===== config.mk =====
export PLATFORM = asap7
export DESIGN_NAME = alu_rs_scheduler_flat
export DESIGN_NICKNAME = d
export VERILOG_FILES = /design/src/rtl/alu_rs_scheduler_if.sv /design/src/rtl/alu_rs_scheduler.sv /design/src/flat_wrapper.sv
export SDC_FILE = /design/constraint.sdc
export NUM_CORES = 2
export LEC_CHECK = 0
export BUFFER_PORTS_ARGS = -buffer_cell BUFx2_ASAP7_75t_R
export CAP_MARGIN = 10
export CORE_ASPECT_RATIO = 1.25
export CORE_UTILIZATION = 49
export CORNER = TC
export DETAILED_ROUTE_END_ITERATION = 6
export HOLD_SLACK_MARGIN = 10.0
export PLACE_DENSITY = 0.75
export SYNTH_ARGS = -nofsm -noshare
export SYNTH_HDL_FRONTEND = slang
export SYNTH_SLANG_ARGS = --single-unit

===== constraint.sdc =====
# times in ps, capacitances in fF
create_clock -name clk -period 1800 [get_ports clk]
set_clock_uncertainty 15 [all_clocks]
set_input_delay 180 -clock clk [delete_from_list [all_inputs] [get_ports clk]]
set_output_delay 180 -clock clk [all_outputs]
set_load 5 [all_outputs]

===== src/rtl/alu_rs_scheduler_if.sv =====
// Shared types and the bus interface for the ALU reservation station.
// alu_rs_pkg holds the ALU op encoding and the reservation_station_t payload
// exchanged with rename/dispatch and alu_unit.
//
// Handshake: a dispatch transfer happens on a rising clk edge where
// dispatch_valid && dispatch_ready are both high; dispatch_ready never
// depends on dispatch_valid. alu_ready is a plain per-cycle "can accept"
// qualifier for the registered next_execute issue.

package alu_rs_pkg;
    localparam int PREG_W = 6;
    localparam int ROB_W  = 4;

    typedef enum logic [3:0] {
        alu_op_add  = 4'd0,
        alu_op_sub  = 4'd1,
        alu_op_and  = 4'd2,
        alu_op_or   = 4'd3,
        alu_op_xor  = 4'd4,
        alu_op_sll  = 4'd5,
        alu_op_srl  = 4'd6,
        alu_op_sra  = 4'd7,
        alu_op_slt  = 4'd8,
        alu_op_sltu = 4'd9,
        alu_op_lui  = 4'd10
    } alu_op_t;

    typedef struct packed {
        logic              valid;
        alu_op_t           alu_op;
        logic [PREG_W-1:0] rd_paddr;
        logic [ROB_W-1:0]  rd_rob_idx;
        logic [PREG_W-1:0] rs1_paddr;
        logic [31:0]       rs1_data;
        logic [PREG_W-1:0] rs2_paddr;
        logic [31:0]       rs2_data;
    } reservation_station_t;
endpackage

interface alu_rs_scheduler_if #(
    parameter int DEPTH = 8
);
    import alu_rs_pkg::*;

    localparam int OCC_W = $clog2(DEPTH + 1);

    logic                 flush;
    logic                 dispatch_valid;
    logic                 dispatch_ready;
    reservation_station_t dispatch_entry;
    logic                 dispatch_rs1_rdy;
    logic                 dispatch_rs2_rdy;
    logic                 cdb_valid;
    logic [PREG_W-1:0]    cdb_paddr;
    logic [31:0]          cdb_data;
    logic [ROB_W-1:0]     rob_head;
    logic                 alu_ready;
    reservation_station_t next_execute;
    logic [OCC_W-1:0]     occupancy;

    // Pipeline side: dispatch, CDB, ROB head and ALU backpressure.
    modport master (
        output flush, dispatch_valid, dispatch_entry, dispatch_rs1_rdy,
               dispatch_rs2_rdy, cdb_valid, cdb_paddr, cdb_data, rob_head,
               alu_ready,
        input  dispatch_ready, next_execute, occupancy
    );

    // Reservation station side.
    modport slave (
        input  flush, dispatch_valid, dispatch_entry, dispatch_rs1_rdy,
               dispatch_rs2_rdy, cdb_valid, cdb_paddr, cdb_data, rob_head,
               alu_ready,
        output dispatch_ready, next_execute, occupancy
    );
endinterface


===== src/rtl/alu_rs_scheduler.sv =====
// ALU reservation station and oldest-first issue scheduler.
// Buffers dispatched ops, wakes operands from the CDB, and registers the
// oldest fully-ready op (modular ROB age) into next_execute each cycle.
// Optional feature macro: ALU_RS_WAKEUP_BYPASS_EN -- when defined, a CDB
// match counts as ready in the same cycle and its data is muxed into the
// issued payload (back-to-back dependent issue).

module alu_rs_scheduler
    import alu_rs_pkg::reservation_station_t;
#(
    parameter int DEPTH  = 8,
    parameter int PREG_W = 6,
    parameter int ROB_W  = 4
) (
    input logic              clk,
    input logic              rst,
    alu_rs_scheduler_if.slave bus
);
    localparam int OCC_W = $clog2(DEPTH + 1);
    localparam int IDX_W = $clog2(DEPTH);

    // slot[i].valid doubles as the per-slot valid bit.
    reservation_station_t slot [DEPTH];
    logic [DEPTH-1:0]     rs1_rdy;
    logic [DEPTH-1:0]     rs2_rdy;
    logic [OCC_W-1:0]     occ;
    reservation_station_t ne_q;

    logic [PREG_W-1:0]    cdb_tag;
    logic                 cdb_hit;
    logic [DEPTH-1:0]     wake1;
    logic [DEPTH-1:0]     wake2;
    logic [DEPTH-1:0]     cand;
    logic                 found;
    logic [IDX_W-1:0]     sel;
    logic [ROB_W-1:0]     sel_age;
    logic [ROB_W-1:0]     age;
    logic                 free_found;
    logic [IDX_W-1:0]     free_idx;
    logic                 issue;
    logic                 do_dispatch;
    logic                 disp_wake1;
    logic                 disp_wake2;
    reservation_station_t issue_payload;
    reservation_station_t disp_payload;

    assign cdb_tag = bus.cdb_paddr;
    // p0 is the hardwired zero register and never carries a wakeup.
    assign cdb_hit = bus.cdb_valid && (cdb_tag != '0);

    // Per-slot CDB wakeup match and select candidacy.
    always_comb begin
        wake1 = '0;
        wake2 = '0;
        cand  = '0;
        for (int i = 0; i < DEPTH; i++) begin
            wake1[i] = slot[i].valid && !rs1_rdy[i] && cdb_hit && (slot[i].rs1_paddr == cdb_tag);
            wake2[i] = slot[i].valid && !rs2_rdy[i] && cdb_hit && (slot[i].rs2_paddr == cdb_tag);
`ifdef ALU_RS_WAKEUP_BYPASS_EN
            cand[i] = slot[i].valid && (rs1_rdy[i] || wake1[i]) && (rs2_rdy[i] || wake2[i]);
`else
            cand[i] = slot[i].valid && rs1_rdy[i] && rs2_rdy[i];
`endif
        end
    end

    // Oldest-candidate select; strict less-than keeps ties on the lowest slot.
    always_comb begin
        found   = 1'b0;
        sel     = '0;
        sel_age = '0;
        age     = '0;
        for (int i = 0; i < DEPTH; i++) begin
            age = slot[i].rd_rob_idx - bus.rob_head;
            if (cand[i] && (!found || (age < sel_age))) begin
                found   = 1'b1;
                sel     = IDX_W'(i);
                sel_age = age;
            end
        end
    end

    // Issued payload, with CDB data forwarded for operands woken this cycle.
    always_comb begin
        issue_payload       = slot[sel];
        issue_payload.valid = 1'b1;
`ifdef ALU_RS_WAKEUP_BYPASS_EN
        if (wake1[sel]) issue_payload.rs1_data = bus.cdb_data;
        if (wake2[sel]) issue_payload.rs2_data = bus.cdb_data;
`endif
    end

    // Lowest free slot and the dispatch write payload with same-cycle snoop.
    always_comb begin
        free_found = 1'b0;
        free_idx   = '0;
        for (int i = 0; i < DEPTH; i++) begin
            if (!slot[i].valid && !free_found) begin
                free_found = 1'b1;
                free_idx   = IDX_W'(i);
            end
        end
        disp_wake1 = !bus.dispatch_rs1_rdy && cdb_hit && (bus.dispatch_entry.rs1_paddr == cdb_tag);
        disp_wake2 = !bus.dispatch_rs2_rdy && cdb_hit && (bus.dispatch_entry.rs2_paddr == cdb_tag);
        disp_payload       = bus.dispatch_entry;
        disp_payload.valid = 1'b1;
        if (disp_wake1) disp_payload.rs1_data = bus.cdb_data;
        if (disp_wake2) disp_payload.rs2_data = bus.cdb_data;
    end

    // A slot being issued still looks valid this cycle, so it is not reused
    // until the next one; flush discards both dispatch and issue.
    assign bus.dispatch_ready = (occ < OCC_W'(DEPTH));
    assign do_dispatch = bus.dispatch_valid && bus.dispatch_ready && free_found && !bus.flush;
    assign issue       = bus.alu_ready && found && !bus.flush;

    assign bus.next_execute = ne_q;
    assign bus.occupancy    = occ;

    // Slot state, issue register and occupancy update.
    always_ff @(posedge clk) begin
        if (rst) begin
            for (int i = 0; i < DEPTH; i++) slot[i] <= '0;
            rs1_rdy <= '0;
            rs2_rdy <= '0;
            occ     <= '0;
            ne_q    <= '0;
        end else if (bus.flush) begin
            for (int i = 0; i < DEPTH; i++) slot[i].valid <= 1'b0;
            occ  <= '0;
            ne_q <= '0;
        end else begin
            for (int i = 0; i < DEPTH; i++) begin
                if (wake1[i]) begin
                    slot[i].rs1_data <= bus.cdb_data;
                    rs1_rdy[i]       <= 1'b1;
                end
                if (wake2[i]) begin
                    slot[i].rs2_data <= bus.cdb_data;
                    rs2_rdy[i]       <= 1'b1;
                end
            end
            if (issue) begin
                ne_q             <= issue_payload;
                slot[sel].valid  <= 1'b0;
            end else begin
                ne_q <= '0;
            end
            if (do_dispatch) begin
                slot[free_idx]    <= disp_payload;
                rs1_rdy[free_idx] <= bus.dispatch_rs1_rdy || disp_wake1;
                rs2_rdy[free_idx] <= bus.dispatch_rs2_rdy || disp_wake2;
            end
            occ <= occ + OCC_W'(do_dispatch) - OCC_W'(issue);
        end
    end
endmodule


===== src/flat_wrapper.sv =====
// flat-port wrapper written by rule: the top's interface ports become plain ports
module alu_rs_scheduler_flat import alu_rs_pkg::reservation_station_t;
#(
    parameter int DEPTH  = 8,
    parameter int PREG_W = 6,
    parameter int ROB_W  = 4
)
  (clk, rst, bus_flush, bus_dispatch_valid, bus_dispatch_entry, bus_dispatch_rs1_rdy, bus_dispatch_rs2_rdy, bus_cdb_valid, bus_cdb_paddr, bus_cdb_data, bus_rob_head, bus_alu_ready, bus_dispatch_ready, bus_next_execute, bus_occupancy);
  alu_rs_scheduler_if #(.DEPTH(DEPTH)) bus_i ();
  input logic clk;
  input logic rst;
  input wire logic [$bits(bus_i.flush)-1:0] bus_flush;
  input wire logic [$bits(bus_i.dispatch_valid)-1:0] bus_dispatch_valid;
  input wire logic [$bits(bus_i.dispatch_entry)-1:0] bus_dispatch_entry;
  input wire logic [$bits(bus_i.dispatch_rs1_rdy)-1:0] bus_dispatch_rs1_rdy;
  input wire logic [$bits(bus_i.dispatch_rs2_rdy)-1:0] bus_dispatch_rs2_rdy;
  input wire logic [$bits(bus_i.cdb_valid)-1:0] bus_cdb_valid;
  input wire logic [$bits(bus_i.cdb_paddr)-1:0] bus_cdb_paddr;
  input wire logic [$bits(bus_i.cdb_data)-1:0] bus_cdb_data;
  input wire logic [$bits(bus_i.rob_head)-1:0] bus_rob_head;
  input wire logic [$bits(bus_i.alu_ready)-1:0] bus_alu_ready;
  output wire logic [$bits(bus_i.dispatch_ready)-1:0] bus_dispatch_ready;
  output wire logic [$bits(bus_i.next_execute)-1:0] bus_next_execute;
  output wire logic [$bits(bus_i.occupancy)-1:0] bus_occupancy;
  assign bus_i.flush = bus_flush;
  assign bus_i.dispatch_valid = bus_dispatch_valid;
  assign bus_i.dispatch_entry = bus_dispatch_entry;
  assign bus_i.dispatch_rs1_rdy = bus_dispatch_rs1_rdy;
  assign bus_i.dispatch_rs2_rdy = bus_dispatch_rs2_rdy;
  assign bus_i.cdb_valid = bus_cdb_valid;
  assign bus_i.cdb_paddr = bus_cdb_paddr;
  assign bus_i.cdb_data = bus_cdb_data;
  assign bus_i.rob_head = bus_rob_head;
  assign bus_i.alu_ready = bus_alu_ready;
  assign bus_dispatch_ready = bus_i.dispatch_ready;
  assign bus_next_execute = bus_i.next_execute;
  assign bus_occupancy = bus_i.occupancy;
  alu_rs_scheduler #(.DEPTH(DEPTH), .PREG_W(PREG_W), .ROB_W(ROB_W)) u_core (.clk(clk), .rst(rst), .bus(bus_i));
endmodule

---- Word-level counts from Yosys, hierarchy flattened ----
Memory sizes are Yosys's and may differ from the RTL's.
Index checks and enable logic that the tools add are counted.
operators by class
  add/subtract/negate cells ............... 10
  $lt $le $gt $ge ......................... 10
  eq/ne operators ......................... 18
  muxes and demuxes ....................... 195
  bitwise gates (word level) .............. 25
  reductions and logical operators ........ 140
operator list
  kind                                                  number
  2-to-1 mux 32 bit                                     18
  2-to-1 mux 1 bit                                      152
  equality test 6 bit                                   18
  2-to-1 mux 91 bit                                     1
  logical AND 1 bit                                     89
  zero test 1 bit                                       39
  subtractor 4 bit                                      8
  2-to-1 mux 3 bit                                      10
  < comparator 4 bit                                    7
  2-to-1 mux 4 bit                                      7
  OR 1 bit                                              24
  bitwise mux 8 bit                                     2
  2-to-1 mux 8 bit                                      2
  logical OR 1 bit                                      9
  nonzero test 6 bit                                    1
  adder 4 x 1 -> 4 bit                                  1
  < comparator 3 x 4 -> 1 bit (second input constant)   1
  < comparator 4 bit (second input constant)            1
  2-to-1 mux 2 bit                                      2
  subtractor 4 x 1 -> 4 bit                             1
  demux 1 bit (select 3 bit)                            1
  >= comparator 3 x 1 -> 1 bit (second input constant)  1
  OR reduction 3 bit                                    1
  OR reduction 2 bit                                    1
  NOT 1 bit                                             1
word-level totals
  bits in registers ....................... 111
  RAM bits ................................ 728
  input bits .............................. 141
  output and inout bits ................... 96
  word-level logic and storage cells ...... 410
  memories kept ........................... 1
memory list
  memory       words  bits a word  rd ports  clocked after memory_dff  wr ports  line                    RTL
  u_core.slot  8      91           9         0                         10        alu_rs_scheduler.sv:23  reservation_station_t slot [DEPTH];

---- Depth between registers and ports, before layout ----
An unclocked memory read counts as a cell.
  depth after elaboration ................. 38
  depth in mapped cells ................... 41
  gate-level depth less buffers ........... 32

---- Worst setup path after synthesis ----
OpenSTA, ideal clock, no wires.
  path type ............................... input port to flip-flop
  from .................................... input bus_rob_head[0]
  to ...................................... register u_core.ne_q (netlist bit u_core.bus.next_execute[69])
  setup time .............................. 18.5 ps
  arrival time ............................ 1344.7 ps
  data required time ...................... 1766.5 ps
  path slack .............................. 421.8 ps
  stages .................................. 38
  buffers on the path ..................... 7
  cell sequence ........................... BUFx6f > BUFx2 > NAND2x1 > FAx1 > INVx1 > FAx1 > INVx1 > MAJx2 > AOI211x1 > NOR3x1 > OR3x1 > AO221x1 > OAI21x1 > AO211x2 > AOI21x1 > BUFx2 > AO21x1 > AO221x1 > [... 2 more ...] > AO21x1 > AOI22x1 > AOI211x1 > BUFx6f > AND3x1 > OR4x1 > OR4x1 > AO32x1 > AND2x2 > OA211x2 > AO221x1 > BUFx3 > BUFx6f > BUFx3 > AND2x2 > AO21x1 > OAI22x1 > AO22x2
between the ends
  longest elaborated chain between the ends .. 34
  elaborated cells on any way between the ends .. 61
  classes of those cells .................. 8 x add/sub; 7 x order compare; 21 x mux; 1 x bitwise; 23 x reduce/logical; 1 x memory
ends and longest elaborated chain
  what                                                       line                     RTL
  start, declared                                            flat_wrapper.sv:20       input wire logic [$bits(bus_i.rob_head)-1:0] bus_rob_head;
  branches (longest 34 deep; another with subtractor 4 bit)  -
  end signal, assigned                                       alu_rs_scheduler.sv:144  ne_q <= issue_payload;
  end, declared                                              alu_rs_scheduler.sv:27   reservation_station_t ne_q;
Several ways; the timed one is not identified.
A chain may end at the register's enable or synchronous reset.

---- Final worst setup path ----
  from .................................... input bus_rob_head[1]
  to ...................................... register u_core.ne_q (netlist bit u_core.bus.next_execute[42])
Same word-level chain as after synthesis.

==> impl.org <==
** Cells and area
- 0 antenna diodes ended up in the layout.
- Registers take 245 um^2.
- Area of combinational cells with multiple inputs :: around 370 um^2
- Growth of design area from synthesis to finish :: 1.48%
- Post-Layout Cell Count :: approximately 5000
- After the last flow step, the layout net total stands at 4747.
- With fillers left out, the area of the finished cells amounts to a little under 700 um^2.
- In the final layout, the share of cells above drive strength 1 is 0.306.
- Fillers :: approximately 6500

** Timing
- Based on the critical path, the design can be clocked at up to ~630 MHz.
- Setup repair after global routing left no endpoint under its margin.
- Clock period minus final worst setup slack :: about 1600 ps
- Of the available clock period, the critical path in the final layout requires 0.884.
- Total count of hold-check failures in the final report :: 0
- Setup violations remaining at the end of the flow were counted as 0.
- The number of max-slew violations in the final report is ~190.
- Headroom to the max-slew limit came out at -0.693.
- Setup_tns :: 0 ps
- For the pin with the worst max-slew slack, the measured transition is 542 ps.

** Critical path
- Crit-path slowest cell :: FAx1_ASAP7_75t_R
- WS Path Type :: input port to flip-flop
- The number of buffers and inverters on the critical path is 6.
- For this run, the slowest stage of the critical path takes about 100 ps.
- In this run the worst path has a maximum fanout of about 120.
- Data on the critical path arrives at its endpoint at between 1500 and 2000 ps.
- Kind of cell adding the most delay to the critical path :: compound AO/OA/AOI/OAI gates
- Type of destination of the critical path :: flip-flop
- Critical Path Start Type :: input port
- STA puts the critical path data required time at between 1500 and 2000 ps.

** Detailed routing
- Routed length per placed instance :: roughly 3.8 um
- Wires add up to approximately 19000 um.
- Post-detailed-route via-to-cell ratio :: around 10
- M2 routed wirelength after detailed routing :: about 5800 um
- The highest metal layer carrying signal wires in the routed design is M7.
- DRC violations left :: 0
- Before antenna repair, the detailed router went through 6 iterations.
- Remaining number of nets flagged by the antenna check after routing :: 0
- Sum of M3 wire segment lengths after detailed routing :: between 9000 and 10000 um
- After the first detailed-routing iteration, the DRC count stood at roughly 1800.
- Vias post-DR :: 51600
- After detailed routing, the M4 layer carries 3320 um of wire.

** Hold path
- Worst hold path type :: flip-flop to flip-flop

** Job
- Number of max-cap violations :: 0

** Global routing
- For this run, the total global-route usage over all layers was measured as 0.144.
- Global-route wire length before repair :: 27200 um
- Entering global routing, the biggest net connects ~270 pins.
- The number of global-route vias before repair came to around 45000.
- Summed over all layers, the global routing overflow is 0.

** Power and ir drop
- Worst vdd ir :: 853 uV
- Summed over all cells, the static leakage comes to 666 nW.
- Power per unit of standard cell area :: about 1600 mW/mm^2
- Total power of the final layout :: 1.07 mW

** Outcome
- Run status :: finished, violations left
- The checks that failed: slew limit.

** Synth
- Average instance area after synthesis :: 0.138 um^2
- Post-synthesis instance total :: 4840
- Sequential cell area fraction in the yosys report :: 0.366
- When the netlist entered floorplanning its net count stood at 4997.
- Combined area of all synthesized cells :: ~670 um^2
- After synthesis, the share of flip-flops with an asynchronous set or reset is 0.
- Number of synthesized register bits :: 839
- Netlist cell types :: 47
- For this run, the number of Yosys warnings is 1.
- Top FF cell, synth :: DFFHQNx1_ASAP7_75t_R

** Clocking
- After clock tree synthesis, the clock-pin slew on the worst setup and hold paths is roughly 18 ps.
- For the worst-skew pair, the clock arrives at the later sink with an insertion delay of ~110 ps.
- After clock tree synthesis, the setup repair step added 0 buffers.
- CTS built an H-tree with a depth of 2.
- After clock tree synthesis, the flow added hold-fix buffers numbering 0.
- Clock tree from TritonCTS :: built
- The tree is rooted in a BUFx8_ASAP7_75t_R.
- Post-CTS resize count :: 0
- Number of buffers on the longest clock path :: 3
- CTS Buf Count :: 45
- Count of clock tree sinks :: between 800 and 900

** Place
- After detailed placement, the design holds a cell count of ~5000.
- Summing all placed instances gives a cell area of approximately 660 um^2.
- Routability-driven placement finished with a final weighted congestion of slightly below 0.6.
- Buffers on Ports :: ~240
- Detailed placement ended at an HPWL of approximately 10000 um.

** Floorplan
- Die Ht :: 43.3 um
- From left edge to right edge, the die measures between 30 and 40 um.
- 237 I/O pins were placed.
- The floorplan step defined a die boundary enclosing about 0.0015 mm^2.
- Placeable core area :: 0.00135 mm^2
- Row Count :: about 150
- For this configuration, the core starts out at a cell density of 0.494.
worst paths after layout:
check                                    from                                endpoint  slack, ps  cells past startpoint
max                           bus_rob_head[1]  u_core.bus.next_execute[42]$_SDFF_PP0_        209                     34
min              u_core.slot[5][65]$_DFFE_PP_            u_core.slot[5][65]$_DFFE_PP_         54                      2
max reg2reg  u_core.slot[1][76]$_SDFFCE_PN0P_  u_core.bus.next_execute[42]$_SDFF_PP0_        294                     33
min reg2reg      u_core.slot[5][65]$_DFFE_PP_            u_core.slot[5][65]$_DFFE_PP_         54                      2
registers in the layout (all words and copies together), names as in the netlist:
signal / flops
u_core.rs2_rdy: 8
u_core.slot: 728
u_core.bus.occupancy: 4
u_core.bus.next_execute: 91
u_core.rs1_rdy: 8
cell usage after synthesis, types with 2 or more instances:
| cell | instances | area [um^2] |
|---|---|---|
| AO32x1_ASAP7_75t_R | 426 | 49.7 |
| AOI21x1_ASAP7_75t_R | 81 | 9.45 |
| AOI211x1_ASAP7_75t_R | 7 | 1.22 |
| AO211x2_ASAP7_75t_R | 6 | 1.40 |
| XNOR2x2_ASAP7_75t_R | 28 | 4.49 |
| AO22x1_ASAP7_75t_R | 37 | 4.86 |
| OA21x2_ASAP7_75t_R | 19 | 1.94 |
| INVx1_ASAP7_75t_R | 248 | 10.8 |
| FAx1_ASAP7_75t_R | 16 | 3.27 |
| AND5x1_ASAP7_75t_R | 12 | 1.40 |
| AND2x2_ASAP7_75t_R | 464 | 40.6 |
| NAND2x1_ASAP7_75t_R | 236 | 20.6 |
| NOR3x1_ASAP7_75t_R | 7 | 1.12 |
| MAJx2_ASAP7_75t_R | 7 | 0.919 |
| AO222x2_ASAP7_75t_R | 21 | 3.67 |
| AOI22x1_ASAP7_75t_R | 2 | 0.292 |
| OA31x2_ASAP7_75t_R | 2 | 0.437 |
| NOR2x1_ASAP7_75t_R | 35 | 3.06 |
| BUFx6f_ASAP7_75t_R | 23 | 3.35 |
| AO221x1_ASAP7_75t_R | 136 | 19.8 |
| AOI221x1_ASAP7_75t_R | 2 | 0.408 |
| OR5x1_ASAP7_75t_R | 4 | 0.467 |
| BUFx5_ASAP7_75t_R | 3 | 0.350 |
| OAI22x1_ASAP7_75t_R | 560 | 81.6 |
| BUFx4f_ASAP7_75t_R | 4 | 0.467 |
| AO21x2_ASAP7_75t_R | 11 | 1.12 |
| OR4x1_ASAP7_75t_R | 18 | 1.84 |
| BUFx2_ASAP7_75t_R | 537 | 39.1 |
| AND3x1_ASAP7_75t_R | 31 | 2.71 |
| AND4x1_ASAP7_75t_R | 30 | 3.06 |
| XOR2x2_ASAP7_75t_R | 106 | 17.0 |
| AO21x1_ASAP7_75t_R | 327 | 28.6 |
| OA211x2_ASAP7_75t_R | 226 | 26.4 |
| AO31x2_ASAP7_75t_R | 3 | 0.700 |
| DFFHQNx1_ASAP7_75t_R | 839 | 245 |
| OR2x2_ASAP7_75t_R | 33 | 2.89 |
| AO22x2_ASAP7_75t_R | 89 | 13.0 |
| NAND3x1_ASAP7_75t_R | 3 | 0.481 |
| BUFx4_ASAP7_75t_R | 7 | 0.714 |
| BUFx3_ASAP7_75t_R | 21 | 1.84 |
| OAI21x1_ASAP7_75t_R | 114 | 13.3 |
| OR3x1_ASAP7_75t_R | 54 | 4.72 |
cells by family (layout without fill, tap and decap cells):
| group | after synthesis | after routing | synth area share |
|---|---|---|---|
| AND/OR/NAND/NOR | 930 | 930 | 0.125 |
| buffers and inverters | 843 | 628 | 0.0848 |
| flip-flops | 839 | 839 | 0.366 |
| adder cells (fa/ha/maj) | 23 | 23 | 0.00626 |
| AO/OA/AOI/OAI | 2071 | 2071 | 0.386 |
| XOR/XNOR | 134 | 134 | 0.0321 |
layout by cell type, fill, tap and decap left out, drive strengths merged, types with 33 or more instances in the layout:
cell / count
OA211: 226
AO221: 136
OAI21: 114
DFFHQN: 839
OR3: 54
AO21: 338
AND2: 464
AOI21: 81
INV: 257
BUF: 367
OAI22: 560
NAND2: 237
AO32: 426
OR2: 33
XOR2: 106
NOR2: 35
AO22: 126
stage by stage:
stage          hold slack [ps]  setup slack [ps]  utilization
2_1_floorplan             51.8               422            -
3_3_place_gp              53.8               178        0.487
3_5_place_dp              54.3               161        0.487
4_1_cts                   54.1               270        0.501
5_1_grt                   55.2               191        0.501
6_report                  54.1               209        0.501
tightest hold or removal path, cell delays in order (launching register included):
cell and delay, ps:
DFFHQNx1_ASAP7_75t_R 54, OAI22x1_ASAP7_75t_R 11, AO21x1_ASAP7_75t_R 18
metal layers:
metal,global-route usage,up-vias
M7,0.000366,-
M2,0.330,28200
M6,0,4
M4,0.0452,478
M3,0.298,5333
M1,-,17600
M5,0.0272,12
report_power, final:
part | internal (mW) | leakage (nW) | switching [mW]
Clock | 0.211 | 29.4 | 0.203
Combinational | 0.0325 | 453 | 0.0577
Sequential | 0.558 | 184 | 0.00407
cell type report:
cell class                 count  share of cell area
sequential                   839               0.360
clock buffer                  69              0.0261
multi-input combinational   3158               0.542
clock inverter                13             0.00337
inverter                     248              0.0160
timing repair buffer         298              0.0359
tap                          381              0.0164
(Power assumes the default switching activity.)
